--- config.mk ---
export PLATFORM = asap7
export DESIGN_NAME = axis_video_frame_src_flat
export DESIGN_NICKNAME = d
export VERILOG_FILES = /design/src/rtl/axis_video_pkg.sv /design/src/rtl/axis_video_if.sv /design/src/rtl/axis_pattern_gen.sv /design/src/rtl/axis_video_frame_src.sv /design/src/flat_wrapper.sv
export SDC_FILE = /design/constraint.sdc
export NUM_CORES = 1
export LEC_CHECK = 0
export BUFFER_PORTS_ARGS = -buffer_cell BUFx2_ASAP7_75t_R
export CORE_UTILIZATION = 54
export CORNER = WC
export CTS_CLUSTER_DIAMETER = 8
export DETAILED_ROUTE_END_ITERATION = 8
export GPL_ROUTABILITY_DRIVEN = 0
export PLACE_DENSITY = 0.81
export SLEW_MARGIN = 20
export SYNTH_ARGS = -nofsm -noshare
export SYNTH_HDL_FRONTEND = slang
export SYNTH_SLANG_ARGS = --single-unit
--- constraint.sdc ---
# times in ps, capacitances in fF
create_clock -name clk -period 650 [get_ports clk]
set_clock_uncertainty 10 [all_clocks]
set_input_delay 195 -clock clk [delete_from_list [all_inputs] [get_ports clk]]
set_output_delay 195 -clock clk [all_outputs]
set_load 1 [all_outputs]
--- src/rtl/axis_video_pkg.sv ---
// Shared types, pattern codes and pixel packing for the AXI4-Stream video frame source.
package axis_video_pkg;

   localparam int unsigned PIX_W  = 32;
   localparam int unsigned COMP_W = 10;
   localparam int unsigned PAT_W  = 2;
   localparam int unsigned D_W    = 4;
   localparam int unsigned BAR_W  = 3;
   localparam int unsigned FC_W   = 16;

   localparam logic [PAT_W-1:0] PAT_INCR  = 2'd0;
   localparam logic [PAT_W-1:0] PAT_BARS  = 2'd1;
   localparam logic [PAT_W-1:0] PAT_RAMP  = 2'd2;
   localparam logic [PAT_W-1:0] PAT_SOLID = 2'd3;

   typedef enum logic [1:0] {
      ST_IDLE   = 2'd0,
      ST_ACTIVE = 2'd1,
      ST_HBLANK = 2'd2,
      ST_VBLANK = 2'd3
   } state_t;

   typedef struct packed {
      logic [COMP_W-1:0] c2;
      logic [COMP_W-1:0] c1;
      logic [COMP_W-1:0] c0;
   } pix_t;

   function automatic logic [PIX_W-1:0] pack_pix(input logic [COMP_W-1:0] c2,
                                                 input logic [COMP_W-1:0] c1,
                                                 input logic [COMP_W-1:0] c0);
      return {2'b00, c2, c1, c0};
   endfunction

endpackage

--- src/rtl/axis_video_if.sv ---
// AXI4-Stream video beat bundle: master drives data/valid/user/last, slave drives ready.
interface axis_video_if;
   import axis_video_pkg::*;

   logic [PIX_W-1:0] tdata;
   logic             tvalid;
   logic             tready;
   logic             tuser;
   logic             tlast;

   modport master (output tdata, output tvalid, output tuser, output tlast, input tready);
   modport slave  (input tdata, input tvalid, input tuser, input tlast, output tready);

endinterface

--- src/rtl/axis_pattern_gen.sv ---
// Combinational pixel generator: components for one beat from pattern, ramp, bar index, d and solid.
module axis_pattern_gen
   import axis_video_pkg::*;
(
   input  logic [PAT_W-1:0]  pat,
   input  logic [COMP_W-1:0] ramp,
   input  logic [BAR_W-1:0]  bar_idx,
   input  logic [D_W-1:0]    d,
   input  logic [COMP_W-1:0] solid,
   output pix_t              pix_c
);

   always_comb begin
      pix_c = '0;
      case (pat)
         PAT_INCR: begin
            pix_c.c0 = {d, 6'b000000};
            pix_c.c1 = {d, 6'b000000};
            pix_c.c2 = {d, 6'b000000};
         end
         PAT_BARS: begin
            pix_c.c0 = {COMP_W{bar_idx[0]}};
            pix_c.c1 = {COMP_W{bar_idx[1]}};
            pix_c.c2 = {COMP_W{bar_idx[2]}};
         end
         PAT_RAMP: begin
            pix_c.c0 = ramp;
            pix_c.c1 = ramp;
            pix_c.c2 = ramp;
         end
         default: begin
            pix_c.c0 = solid;
            pix_c.c1 = solid;
            pix_c.c2 = solid;
         end
      endcase
   end

endmodule

--- src/rtl/axis_video_frame_src.sv ---
// AXI4-Stream video frame source: line/frame sequencing with blanking, pattern latched per frame.
module axis_video_frame_src
   import axis_video_pkg::*;
#(
   parameter int unsigned H_ACTIVE = 640,
   parameter int unsigned V_ACTIVE = 480,
   parameter int unsigned H_BLANK  = 1750,
   parameter int unsigned V_BLANK  = 64,
   parameter int unsigned CNT_W    = 12
)(
   input  logic              clk,
   input  logic              rstn,
   input  logic              enable,
   input  logic [PAT_W-1:0]  pattern_sel,
   input  logic [COMP_W-1:0] solid_val,
   axis_video_if.master      m_axis_video,
   output logic [FC_W-1:0]   frame_cnt,
   output logic              busy
);

   localparam int unsigned BLK_W = $clog2(H_BLANK + V_BLANK + 1);
   localparam int unsigned ACC_W = CNT_W + 4;
   localparam logic [CNT_W-1:0] LAST_X = CNT_W'(H_ACTIVE - 1);
   localparam logic [CNT_W-1:0] LAST_Y = CNT_W'(V_ACTIVE - 1);

   state_t            state, state_n;
   logic [CNT_W-1:0]  x, y;
   logic [BAR_W-1:0]  bar_idx;
   logic [ACC_W-1:0]  bar_acc;
   logic [BLK_W-1:0]  blank_cnt;
   logic [D_W-1:0]    d;
   logic [PAT_W-1:0]  frame_pat;
   logic [COMP_W-1:0] frame_solid;

   logic              hs_c, sof_c, line_start_c, advance_c, eol_c, frame_end_c, load_c;
   logic [CNT_W-1:0]  px_c;
   logic [BAR_W-1:0]  pbar_c;
   logic [ACC_W-1:0]  pacc_c;
   logic [D_W-1:0]    pd_c;
   logic [PAT_W-1:0]  ppat_c;
   logic [COMP_W-1:0] psolid_c;
   pix_t              pix_c;

   assign hs_c = m_axis_video.tvalid & m_axis_video.tready;

   always_ff @(posedge clk or negedge rstn) begin
      if (!rstn) state <= ST_IDLE;
      else       state <= state_n;
   end

   always_comb begin
      state_n = state;
      case (state)
         ST_IDLE:   if (enable) state_n = ST_ACTIVE;
         ST_ACTIVE: if (hs_c && m_axis_video.tlast)
                       state_n = (y == LAST_Y) ? ST_VBLANK : ST_HBLANK;
         ST_HBLANK: if (blank_cnt == '0) state_n = ST_ACTIVE;
         ST_VBLANK: if (blank_cnt == '0) state_n = enable ? ST_ACTIVE : ST_IDLE;
         default:   state_n = ST_IDLE;
      endcase
   end

   always_comb begin
      sof_c        = 1'b0;
      line_start_c = 1'b0;
      advance_c    = 1'b0;
      eol_c        = 1'b0;
      frame_end_c  = 1'b0;
      case (state)
         ST_IDLE:   sof_c = enable;
         ST_ACTIVE: begin
            if (hs_c) begin
               if (m_axis_video.tlast) begin
                  eol_c       = 1'b1;
                  frame_end_c = (y == LAST_Y);
               end else begin
                  advance_c = 1'b1;
               end
            end
         end
         ST_HBLANK: line_start_c = (blank_cnt == '0);
         ST_VBLANK: sof_c = (blank_cnt == '0) && enable;
         default:   ;
      endcase
      load_c = sof_c | line_start_c | advance_c;
   end

   // Values for the beat about to be presented; the bar counter replaces x*8/H_ACTIVE.
   always_comb begin
      px_c   = x;
      pbar_c = bar_idx;
      pacc_c = bar_acc;
      if (advance_c) begin
         px_c   = x + CNT_W'(1);
         pacc_c = bar_acc + ACC_W'(8);
         if (pacc_c >= ACC_W'(H_ACTIVE)) begin
            pacc_c = pacc_c - ACC_W'(H_ACTIVE);
            pbar_c = bar_idx + BAR_W'(1);
         end
      end
      pd_c     = hs_c ? d + D_W'(1) : d;
      ppat_c   = sof_c ? pattern_sel : frame_pat;
      psolid_c = sof_c ? solid_val : frame_solid;
   end

   axis_pattern_gen u_pattern_gen (
      .pat     (ppat_c),
      .ramp    (COMP_W'(px_c)),
      .bar_idx (pbar_c),
      .d       (pd_c),
      .solid   (psolid_c),
      .pix_c   (pix_c)
   );

   always_ff @(posedge clk or negedge rstn) begin
      if (!rstn) begin
         x           <= '0;
         y           <= '0;
         bar_idx     <= '0;
         bar_acc     <= '0;
         blank_cnt   <= '0;
         d           <= '0;
         frame_pat   <= '0;
         frame_solid <= '0;
         frame_cnt   <= '0;
         busy        <= 1'b0;
      end else begin
         if (hs_c) d <= pd_c;
         if (sof_c) begin
            frame_pat   <= pattern_sel;
            frame_solid <= solid_val;
         end
         if (advance_c) begin
            x       <= px_c;
            bar_idx <= pbar_c;
            bar_acc <= pacc_c;
         end else if (eol_c) begin
            x       <= '0;
            bar_idx <= '0;
            bar_acc <= '0;
            y       <= frame_end_c ? '0 : y + CNT_W'(1);
         end
         if (eol_c)
            blank_cnt <= frame_end_c ? BLK_W'(H_BLANK + V_BLANK - 1) : BLK_W'(H_BLANK - 1);
         else if ((state == ST_HBLANK || state == ST_VBLANK) && blank_cnt != '0)
            blank_cnt <= blank_cnt - BLK_W'(1);
         if (frame_end_c) frame_cnt <= frame_cnt + FC_W'(1);
         busy <= (state_n != ST_IDLE);
      end
   end

   // Output beat register: held across stalls, reloaded only when a new beat is presented.
   always_ff @(posedge clk or negedge rstn) begin
      if (!rstn) begin
         m_axis_video.tvalid <= 1'b0;
         m_axis_video.tdata  <= '0;
         m_axis_video.tuser  <= 1'b0;
         m_axis_video.tlast  <= 1'b0;
      end else if (load_c) begin
         m_axis_video.tvalid <= 1'b1;
         m_axis_video.tdata  <= pack_pix(pix_c.c2, pix_c.c1, pix_c.c0);
         m_axis_video.tuser  <= (px_c == '0) && (y == '0);
         m_axis_video.tlast  <= (px_c == LAST_X);
      end else if (eol_c) begin
         m_axis_video.tvalid <= 1'b0;
         m_axis_video.tuser  <= 1'b0;
         m_axis_video.tlast  <= 1'b0;
      end
   end

endmodule

--- src/flat_wrapper.sv ---
// flat-port wrapper written by rule: the top's interface ports become plain ports
module axis_video_frame_src_flat import axis_video_pkg::*;
#(
   parameter int unsigned H_ACTIVE = 640,
   parameter int unsigned V_ACTIVE = 480,
   parameter int unsigned H_BLANK  = 1750,
   parameter int unsigned V_BLANK  = 64,
   parameter int unsigned CNT_W    = 12
)
  (clk, rstn, enable, pattern_sel, solid_val, frame_cnt, busy, m_axis_video_tdata, m_axis_video_tvalid, m_axis_video_tuser, m_axis_video_tlast, m_axis_video_tready);
  axis_video_if m_axis_video_i ();
  input  logic clk;
  input  logic rstn;
  input  logic enable;
  input  logic [PAT_W-1:0] pattern_sel;
  input  logic [COMP_W-1:0] solid_val;
  output logic [FC_W-1:0] frame_cnt;
  output logic busy;
  output wire logic [$bits(m_axis_video_i.tdata)-1:0] m_axis_video_tdata;
  output wire logic [$bits(m_axis_video_i.tvalid)-1:0] m_axis_video_tvalid;
  output wire logic [$bits(m_axis_video_i.tuser)-1:0] m_axis_video_tuser;
  output wire logic [$bits(m_axis_video_i.tlast)-1:0] m_axis_video_tlast;
  input wire logic [$bits(m_axis_video_i.tready)-1:0] m_axis_video_tready;
  assign m_axis_video_tdata = m_axis_video_i.tdata;
  assign m_axis_video_tvalid = m_axis_video_i.tvalid;
  assign m_axis_video_tuser = m_axis_video_i.tuser;
  assign m_axis_video_tlast = m_axis_video_i.tlast;
  assign m_axis_video_i.tready = m_axis_video_tready;
  axis_video_frame_src #(.H_ACTIVE(H_ACTIVE), .V_ACTIVE(V_ACTIVE), .H_BLANK(H_BLANK), .V_BLANK(V_BLANK), .CNT_W(CNT_W)) u_core (.clk(clk), .rstn(rstn), .enable(enable), .pattern_sel(pattern_sel), .solid_val(solid_val), .m_axis_video(m_axis_video_i), .frame_cnt(frame_cnt), .busy(busy));
endmodule
==> results.toml, run 1 <==
[timing]
max_slew.worst_pin.slew_ps = 168.5
slew-limit-headroom_pct = 47.34
postLayoutSetupSlackWorst_ps = 33.71
maxClockFrequency_mhz = 1623
timing.hold.ws_ps = 73.41
final_hold_viol_count = 0
fin_crit_sh_pct = 94.81
fin_crit_ps = 616.3
rsz0062_at_grt = "no"
finalSetupViolCount = 0
final_max_tran_viols = 0

[clocking]
cts_hold_repair.buffers = 0
clock_tree.buffer_depth = 2
insertion_delay_to_the_later_sink_of_the_worst_skew_pair_ps = 124
cts_setup_buffers = 0
clock-root-buffer = "BUFx4_ASAP7_75t_R"
cts_inserted_buffers = 17
cts.htree.levels = 4
cts_num_sinks = 119
cts.clk_slew.worst_paths_ps = 22
cts_tree = "built"

[final_layout]
synthToLayoutAreaGrowth_pct = 18.17
area_of_combinational_cells_with_multiple_inputs_um2 = 43.75
layout-drive-gt1-share_pct = 32.51
n_fill_cell = 854
final_util_pct = 64.53
layout.area.seq_um2 = 45.11
antenna-diode-count = 0
final_net_count = 858
layout.cells.non_filler = 953

[drt]
routedWlPerCell_um = 1.973
vias_per_cell = 7.263
final_antenna_net_count = 0
finalWirelength_um = 1880
drt_first_pass_iters = 6
m4RoutedLength_um = 225
route.detailed.drc = 0
detail_route.wirelength.m2_um = 632
initialDrtViolationCount = 235
routed-via-count = 6922
detailroute.wirelength.m3_um = 980

[power_and_ir_drop]
clock_power_share_pct = 53.2
p_int_mw = 0.2419
power.net_switching_mw = 0.08969
max-vdd-ir-drop_mv = 1.609
seq_pwr_share_pct = 40.2
leakage_power_nw = 1224
switching_share_pct = 26.95
combinationalPowerShare_pct = 6.6
power_density_nw_per_um2 = 2934

[logic_synthesis]
synthTopCellsByArea = "DFFASRHQNx1_ASAP7_75t_R 47%, AO21x1_ASAP7_75t_R 4.1%, OA21x2_ASAP7_75t_R 4.0%"
synthDominantCellAreaShare_pct = 47.00
synthesis.instances = 643
share_of_synthesized_registers_carrying_an_async_set_or_reset_pct = 100.0
yosysWarningCount = 1
number_of_distinct_standard_cells_referenced_by_the_synthesized_netlist = 38
synthesis.area_per_instance_um2 = 0.1493
top_ff_cell_synth = "DFFASRHQNx1_ASAP7_75t_R"
proportion_of_synthesized_chip_area_in_sequential_cells_pct = 47.00
ys_ff_latch = 119
mappedNetlistArea_um2 = 95.98
post-synth-top-area-cell = "DFFASRHQNx1_ASAP7_75t_R"

[place]
hpwl_detailed_um = 1410
placed_cells_incl_taps = 921
port-buffer-count = 65
dp_slack_ps = -26.58

[die]
chipHeight_um = 15.33
die_wd_um = 15.33
core_region_area_um2 = 175.7
initial_utilization_pct = 54.61
core.rowCount = 49
die-area_um2 = 235.0
io_pins = 68

[worst_setup_path]
cp-start-kind = "register"
regToRegSetupSlack_ps = 34
timing.critical_path.fanout_max = 6
regToRegStartpoint = "u_core.bar_acc[9]"
crit-reg2reg-capture = "u_core.bar_acc[7]"
cpMostUsedCell = "NOR2x1_ASAP7_75t_R"
timing.critical_path.cells = "OR4x1 > OR5x1 > AO22x1 > NOR2x1 > BUFx2 > XNOR2x2 > NOR2x1 > AO221x1"
r2r.worst_path.cells = 8
worst_ep_required_time_ps = 729
timing_worst_setup_path_type = "reg -> reg"
worst_setup_path_end_kind = "register"
cpLargestDelayFamily = "simple AND/OR/NAND/NOR gates"
crit_path_top_delay_cell = "DFFASRHQNx1_ASAP7_75t_R"
timing.critical_path.arrival_ps = 696
crit_buf_inv = 1
slowest_delay_ps = 124

[worst_hold_path]
hp-start = "u_core.m_axis_video.tdata[3]"
timing.hold.worst.class = "reg -> reg"
timing.hold.worst_endpoint = "u_core.m_axis_video.tdata[3]"
worst_hold_path.num_cells = 1

[global_route]
via_count_of_the_first_global_routing_pass = 6329
grt_pass1_wl_um = 3047
globalRouteOverflowTotal = 0
global_route.usage.total_pct = 10.03
pin_count_of_the_biggest_net_entering_global_routing = 57

[run]
max_capacitance_violation_count = 0

[status]
status = "finished clean"
==> how the worst max path moves through the flow <==
stage / start / endpoint / slack, ps / cells after the start
2_1_floorplan: m_axis_video_tready / u_core.frame_cnt[15] / 6 / 7
3_3_place_gp: m_axis_video_tready / u_core.frame_cnt[11] / -21 / 8
3_5_place_dp: m_axis_video_tready / u_core.frame_cnt[11] / -27 / 8
4_1_cts: u_core.blank_cnt[0] / u_core.m_axis_video.tdata[4] / 22 / 8
5_1_grt: u_core.blank_cnt[0] / u_core.m_axis_video.tdata[13] / 21 / 8
6_report: u_core.bar_acc[9] / u_core.bar_acc[7] / 34 / 8
==> worst register-to-register path, stage by stage (launching register included) <==
cell	delay [ps]
DFFASRHQNx1_ASAP7_75t_R	124
OR4x1_ASAP7_75t_R	69
OR5x1_ASAP7_75t_R	83
AO22x1_ASAP7_75t_R	64
NOR2x1_ASAP7_75t_R	58
BUFx2_ASAP7_75t_R	63
XNOR2x2_ASAP7_75t_R	64
NOR2x1_ASAP7_75t_R	18
AO221x1_ASAP7_75t_R	31
==> cells by family (layout without fill, tap and decap cells) <==
family	after synthesis	in the layout	share of synthesized area (%)
compound gates	169	169	20.43
other cells	2	121	0.09114
flops	119	119	47.00
simple gates	182	182	18.14
fa+ha+maj	1	1	0.1367
buf+inv	129	222	7.337
xor+xnor	41	41	6.866
==> flip-flops by register name, indices dropped and copies added (netlist names) <==
register and flops:
u_core.bar_acc 13, u_core.bar_idx 3, u_core.blank_cnt 11, u_core.busy 1
u_core.d 4, u_core.frame_cnt 16, u_core.frame_pat 2, u_core.frame_solid 10
u_core.m_axis_video.tdata 30, u_core.m_axis_video.tlast 1, u_core.m_axis_video.tuser 1, u_core.m_axis_video.tvalid 1
u_core.state 2, u_core.x 12, u_core.y 12
==> cell usage after synthesis, drive strengths merged (4+ instances only) <==
master	number
AND2	24
AND3	14
AND4	18
AO21	45
AO22	5
AOI21	10
AOI22	25
BUF	44
DFFASRHQN	119
INV	85
NAND2	21
NOR2	28
NOR3	5
OA21	38
OA211	4
OA33	12
OAI21	12
OAI22	8
OR2	15
OR3	22
OR4	17
OR5	13
XNOR2	25
XOR2	16
==> repair_timing <==
| action | CTS | global route |
|---|---|---|
| gates resized for setup | 0 | 1 |
| endpoints found under the setup margin | 0 | 11 |
| endpoints found under the hold margin | 0 | 0 |
==> metrics by stage <==
stage          power (mW)  setup TNS (ps)  cell area [µm²]
2_1_floorplan      0.1504               0            101.2
3_3_place_gp       0.1576          -62.09            108.6
3_5_place_dp       0.1581          -145.4            108.6
4_1_cts            0.3336               0            113.4
5_1_grt            0.3414               0            113.4
6_report           0.3328               0            113.4
==> cell type report <==
class	count	area share, %
Sequential cell	119	39.77
Multi-Input combinational cell	393	38.58
Timing Repair Buffer	105	6.877
Tie cell	121	4.666
Clock buffer	22	3.522
Inverter	85	3.317
Tap cell	98	2.520
Clock inverter	10	0.7456
==> cell usage in the layout (no fill, tap or decap), types with 17 or more instances in the layout <==
cell type / synthesis / final
INVx1_ASAP7_75t_R: 83 / 82
DFFASRHQNx1_ASAP7_75t_R: 119 / 119
AO21x1_ASAP7_75t_R: 45 / 44
OR4x1_ASAP7_75t_R: 17 / 17
XNOR2x2_ASAP7_75t_R: 24 / 24
OA21x2_ASAP7_75t_R: 38 / 38
NOR2x1_ASAP7_75t_R: 28 / 28
TIEHIx1_ASAP7_75t_R: 1 / 119
BUFx10_ASAP7_75t_R: 0 / 18
OR3x1_ASAP7_75t_R: 22 / 22
AND2x2_ASAP7_75t_R: 24 / 24
AOI22x1_ASAP7_75t_R: 25 / 25
AND4x1_ASAP7_75t_R: 18 / 18
BUFx2_ASAP7_75t_R: 40 / 104
NAND2x1_ASAP7_75t_R: 21 / 21
==> power groups by stage <==
stage	clock network (mW)	logic [mW]	registers, mW
floorplan	0	0.0152	0.135
global placement	0	0.0214	0.136
detailed placement	0	0.0217	0.136
CTS	0.178	0.0218	0.134
global route	0.184	0.0234	0.134
finish	0.177	0.0220	0.134
==> metal layers <==
metal | up-vias | track usage [%] | share of wire [%]
M7 | - | 0 | 0
M6 | 0 | 0 | 0
M5 | 0 | 2.509 | 2.2
M4 | 50 | 3.063 | 12
M3 | 508 | 20.92 | 52
M2 | 3853 | 22.53 | 34
M1 | 2511 | - | -
(Power assumes the default switching activity.)
==> run 2, diff against run 1 <==
CORE_ASPECT_RATIO = 1.5   (was default)
SLEW_MARGIN = default   (was 20)
==> results.toml, run 2 (synthesized netlist as in run 1, its figures left out) <==
[status]
status = "finished clean"

[drt]
vias_per_cell = 7.123
final_antenna_net_count = 0
detail_route.wirelength.m2_um = 604
routed-via-count = 6952
finalWirelength_um = 1996
detailroute.wirelength.m3_um = 1148
drt_first_pass_iters = 4
routedWlPerCell_um = 2.045
route.detailed.drc = 0
m4RoutedLength_um = 172
initialDrtViolationCount = 176

[final_layout]
final_net_count = 859
largest_register_ff_count = 30
most_flops_register = "u_core.m_axis_video.tdata"
layout-drive-gt1-share_pct = 32.59
synthToLayoutAreaGrowth_pct = 19.47
most-common-layout-cells = "119 x DFFASRHQNx1_ASAP7_75t_R, 119 x TIEHIx1_ASAP7_75t_R, 104 x BUFx2_ASAP7_75t_R"
layout.area.seq_um2 = 45.11
layout.cells.non_filler = 976
area_of_combinational_cells_with_multiple_inputs_um2 = 43.75
largestRegisters = "u_core.m_axis_video.tdata: 30 flops, u_core.frame_cnt: 16 flops, u_core.bar_acc: 13 flops"
antenna-diode-count = 0
n_fill_cell = 886

[worst_setup_path]
regToRegStartpoint = "u_core.blank_cnt[0]"
cp-start-kind = "register"
r2r.worst_path.cells = 8
crit_path_start = "u_core.blank_cnt[0]"
cpLargestDelayFamily = "simple AND/OR/NAND/NOR gates"
slowest_delay_ps = 107
timing.critical_path.cells = "AND4x1 > AND4x1 > BUFx2 > AND4x1 > AO21x1 > NOR2x1 > BUFx3 > AOI22x1"
crit-reg2reg-capture = "u_core.m_axis_video.tdata[13]"
regToRegSetupSlack_ps = 30
crit_buf_inv = 2
timing.critical_path.fanout_max = 18
cpMostUsedCell = "AND4x1_ASAP7_75t_R"
timing.critical_path.arrival_ps = 692
crit_path_top_delay_cell = "DFFASRHQNx1_ASAP7_75t_R"
timing_worst_setup_path_type = "reg -> reg"
worst_setup_path_end_kind = "register"
worst_ep_required_time_ps = 722

[clocking]
cts_inserted_buffers = 17
post_cts_resize_count = 0
cts_hold_repair.buffers = 0
insertion_delay_to_the_later_sink_of_the_worst_skew_pair_ps = 122
clock_tree.buffer_depth = 2
cts.clk_slew.worst_paths_ps = 20
cts_setup_buffers = 0
cts_tree = "built"
cts.htree.levels = 4
clock-root-buffer = "BUFx4_ASAP7_75t_R"
cts_num_sinks = 119

[timing]
max_slew.worst_pin.slew_ps = 192.6
slew-limit-headroom_pct = 39.82
fin_crit_ps = 620.0
maxClockFrequency_mhz = 1613
rsz0062_at_grt = "no"
timing.hold.ws_ps = 73.58
final_max_tran_viols = 0
final_hold_viol_count = 0
postLayoutSetupSlackWorst_ps = 30.01
finalSetupViolCount = 0
fin_crit_sh_pct = 95.38

[worst_hold_path]
worst_hold_path.num_cells = 1
hp-start = "u_core.m_axis_video.tdata[15]"
timing.hold.worst_endpoint = "u_core.m_axis_video.tdata[15]"
timing.hold.worst.class = "reg -> reg"

[place]
hpwl_detailed_um = 1502
dp_slack_ps = -12.54
port-buffer-count = 65
placed_cells_incl_taps = 944

[die]
chipHeight_um = 18.33
initial_utilization_pct = 54.59
core_region_area_um2 = 175.8
die_wd_um = 12.89
die-area_um2 = 236.2
io_pins = 68
core.rowCount = 60

[global_route]
grt_pass1_wl_um = 3182
globalRouteOverflowTotal = 0
global_route.usage.total_pct = 10.34
pin_count_of_the_biggest_net_entering_global_routing = 66
via_count_of_the_first_global_routing_pass = 6538

[power_and_ir_drop]
max-vdd-ir-drop_mv = 2.265
leakage_power_nw = 1238
power_density_nw_per_um2 = 3045

[run]
max_capacitance_violation_count = 0
[run 2: per-stage QoR]
stage | setup TNS [ps] | area (µm²) | util [%] | total power [mW]
floorplan | 0 | 101.2 | - | 0.1504
global placement | -11.27 | 109.3 | 62.16 | 0.1575
detailed placement | -44.98 | 109.3 | 62.16 | 0.1580
CTS | 0 | 114.7 | 65.21 | 0.3492
global route | 0 | 114.7 | 65.22 | 0.3575
finish | 0 | 114.7 | 65.22 | 0.3491
[run 2: layout make-up]
cell class	instances	area share, %
Timing Repair Buffer	106	6.891
Sequential cell	119	39.34
Tie cell	121	4.615
Clock inverter	4	0.2797
Tap cell	120	3.051
Clock buffer	28	4.387
Inverter	85	3.280
Multi-Input combinational cell	393	38.16
[run 2: power by group]
group	internal (mW)	total, mW	switching, mW
Clock	0.125	0.193	0.0686
Combinational	0.00847	0.0221	0.0127
Sequential	0.129	0.134	0.00435
Total	0.262	0.349	0.0857
[run 2: worst max path at each step]
stage / to / cells after the start
floorplan: u_core.frame_cnt[15] / 7
detailed placement: u_core.frame_cnt[11] / 8
global route: u_core.m_axis_video.tdata[13] / 8
CTS: u_core.m_axis_video.tdata[0] / 8
finish: u_core.m_axis_video.tdata[13] / 8
global placement: u_core.frame_cnt[11] / 8
[run 2: per-layer routing]
| layer | GRT usage, % | share of wire [%] |
|---|---|---|
| M3 | 23.74 | 58 |
| M5 | 3.571 | 3.6 |
| M2 | 20.08 | 30 |
| M7 | 0 | 0 |
| M6 | 0 | 0 |
| M4 | 2.648 | 8.6 |
[run 2: worst reg2reg max path, stage delays in order, from the launching register on]
cell	delay, ps
DFFASRHQNx1_ASAP7_75t_R	107
AND4x1_ASAP7_75t_R	61
AND4x1_ASAP7_75t_R	53
BUFx2_ASAP7_75t_R	46
AND4x1_ASAP7_75t_R	56
AO21x1_ASAP7_75t_R	62
NOR2x1_ASAP7_75t_R	64
BUFx3_ASAP7_75t_R	80
AOI22x1_ASAP7_75t_R	43
==> run 3, diff against run 2 <==
RECOVER_POWER = 25   (was default)
==> results.toml, run 3 (synthesized netlist as in run 1, its figures left out) <==
[status]
status = "complete, but fails checks"
violations = "max-slew violations"

[die]
die_wd_um = 12.89
die-area_um2 = 236.2
core_region_area_um2 = 175.8
core.rowCount = 60
io_pins = 68
chipHeight_um = 18.33
initial_utilization_pct = 54.59

[power_and_ir_drop]
power.net_switching_mw = 0.08548
clock_power_share_pct = 55.3
max-vdd-ir-drop_mv = 2.260
p_int_mw = 0.2622
leakage_power_nw = 1235
power_density_nw_per_um2 = 3046
combinationalPowerShare_pct = 6.3
seq_pwr_share_pct = 38.4
switching_share_pct = 24.50

[timing]
tns_ps = 0
final_max_tran_viols = 66
fin_crit_sh_pct = 95.48
fin_crit_ps = 620.6
max_slew.worst_pin.slew_ps = 437.1
final_hold_viol_count = 0
rsz0062_at_grt = "no"
maxClockFrequency_mhz = 1611
finalSetupViolCount = 0
slew-limit-headroom_pct = -36.58

[final_layout]
antenna-diode-count = 0
synthToLayoutAreaGrowth_pct = 19.34
largestRegisters = "u_core.m_axis_video.tdata: 30 flops, u_core.frame_cnt: 16 flops, u_core.bar_acc: 13 flops"
final_net_count = 859
layout-drive-gt1-share_pct = 32.48
layout.cells.non_filler = 976
most_flops_register = "u_core.m_axis_video.tdata"
most-common-layout-cells = "119 x DFFASRHQNx1_ASAP7_75t_R, 119 x TIEHIx1_ASAP7_75t_R, 106 x BUFx2_ASAP7_75t_R"
largest_register_ff_count = 30
final_util_pct = 65.14

[clocking]
clock_tree.buffer_depth = 2
post_cts_resize_count = 0
cts.htree.levels = 4
cts_setup_buffers = 0
cts_inserted_buffers = 17
insertion_delay_to_the_later_sink_of_the_worst_skew_pair_ps = 121
cts_hold_repair.buffers = 0
cts_tree = "built"
cts.clk_slew.worst_paths_ps = 20
cts_num_sinks = 119
clock-root-buffer = "BUFx4_ASAP7_75t_R"

[place]
hpwl_detailed_um = 1502
port-buffer-count = 65
placed_cells_incl_taps = 944

[worst_setup_path]
worst_setup_path_end_kind = "register"
cp-start-kind = "register"
cpMostUsedCell = "AND4x1_ASAP7_75t_R"
timing.critical_path.fanout_max = 18
worst_ep_required_time_ps = 722
timing_worst_setup_path_type = "reg -> reg"
slowest_delay_ps = 107
timing.critical_path.cells = "AND4x1 > AND4x1 > BUFx2 > AND4x1 > AO21x1 > NOR2x1 > BUFx3 > AOI22x1"
regToRegSetupSlack_ps = 29
timing.critical_path.arrival_ps = 693
crit_path_top_delay_cell = "DFFASRHQNx1_ASAP7_75t_R"
r2r.worst_path.cells = 8
crit_buf_inv = 2
timing.critical_path.depth = 8
cpLargestDelayFamily = "simple AND/OR/NAND/NOR gates"

[drt]
drt_first_pass_iters = 4
finalWirelength_um = 1994
routed-via-count = 6996
routedWlPerCell_um = 2.043
vias_per_cell = 7.168
initialDrtViolationCount = 171
final_antenna_net_count = 0
route.detailed.drc = 0

[global_route]
via_count_of_the_first_global_routing_pass = 6538
global_route.usage.total_pct = 10.34
pin_count_of_the_biggest_net_entering_global_routing = 66
grt_pass1_wl_um = 3182
globalRouteOverflowTotal = 0

[run]
max_capacitance_violation_count = 0

[worst_hold_path]
timing.hold.worst.class = "reg -> reg"
worst_hold_path.num_cells = 1
[run 3: cell count changes in the layout (fill, tap and decap cells not counted)]
cell / previous run / this run
BUFx2_ASAP7_75t_R: 104 / 106
INVx2_ASAP7_75t_R: 3 / 2
BUFx5_ASAP7_75t_R: 1 / 0
INVx1_ASAP7_75t_R: 82 / 83
BUFx6f_ASAP7_75t_R: 1 / 0
[run 3: power by group through the flow]
stage | clock network (mW) | logic, mW | registers [mW]
3_3_place_gp | 0 | 0.0213 | 0.136
5_1_grt | 0.200 | 0.0231 | 0.134
3_5_place_dp | 0 | 0.0217 | 0.136
2_1_floorplan | 0 | 0.0152 | 0.135
4_1_cts | 0.194 | 0.0217 | 0.134
6_report | 0.193 | 0.0218 | 0.134
[run 3: cell type report]
| type | count | area (µm²) |
|---|---|---|
| Timing Repair Buffer | 106 | 7.786 |
| Inverter | 85 | 3.747 |
| Tap cell | 120 | 3.499 |
| Tie cell | 121 | 5.293 |
| Multi-Input combinational cell | 393 | 43.75 |
| Fill cell | 888 | 61.29 |
| Clock buffer | 28 | 5.030 |
| Sequential cell | 119 | 45.11 |
| Clock inverter | 4 | 0.3208 |
[run 3: path summary, 6_finish.rpt]
kind / end / startpoint
setup / recovery: u_core.m_axis_video.tdata[13] / u_core.blank_cnt[0]
hold / removal: u_core.m_axis_video.tdata[15] / u_core.m_axis_video.tdata[15]
setup reg to reg: u_core.m_axis_video.tdata[13] / u_core.blank_cnt[0]
hold reg to reg: u_core.m_axis_video.tdata[15] / u_core.m_axis_video.tdata[15]
max in group asynchronous: u_core.m_axis_video.tdata[6] / rstn
min in group asynchronous: u_core.m_axis_video.tdata[10] / rstn
[run 3: through the flow]
step / setup slack, ps / total power, mW / hold WS, ps / cell area, µm²
finish: 29.39 / 0.3489 / 73.57 / 114.5
global route: 14.52 / 0.3575 / 76.98 / 114.5
CTS: 9.060 / 0.3492 / 74.16 / 114.7
detailed placement: -12.54 / 0.1580 / 73.99 / 109.3
global placement: -5.753 / 0.1575 / 71.37 / 109.3
floorplan: 6.257 / 0.1504 / 68.56 / 101.2
[run 3: metal layers]
| metal | GRT usage, % | vias up | routed length (µm) |
|---|---|---|---|
| M5 | 3.571 | 0 | 70 |
| M2 | 20.08 | 3971 | 599 |
| M6 | 0 | 0 | 0 |
| M1 | - | 2512 | - |
| M3 | 23.74 | 455 | 1147 |
| M4 | 2.648 | 58 | 177 |
| M7 | 0 | - | 0 |
[run 3: worst reg2reg max path, stage delays in order (launching register included)]
cell and delay (ps):
DFFASRHQNx1_ASAP7_75t_R 107, AND4x1_ASAP7_75t_R 61, AND4x1_ASAP7_75t_R 53, BUFx2_ASAP7_75t_R 47, AND4x1_ASAP7_75t_R 57, AO21x1_ASAP7_75t_R 63, NOR2x1_ASAP7_75t_R 64, BUFx3_ASAP7_75t_R 81
AOI22x1_ASAP7_75t_R 41
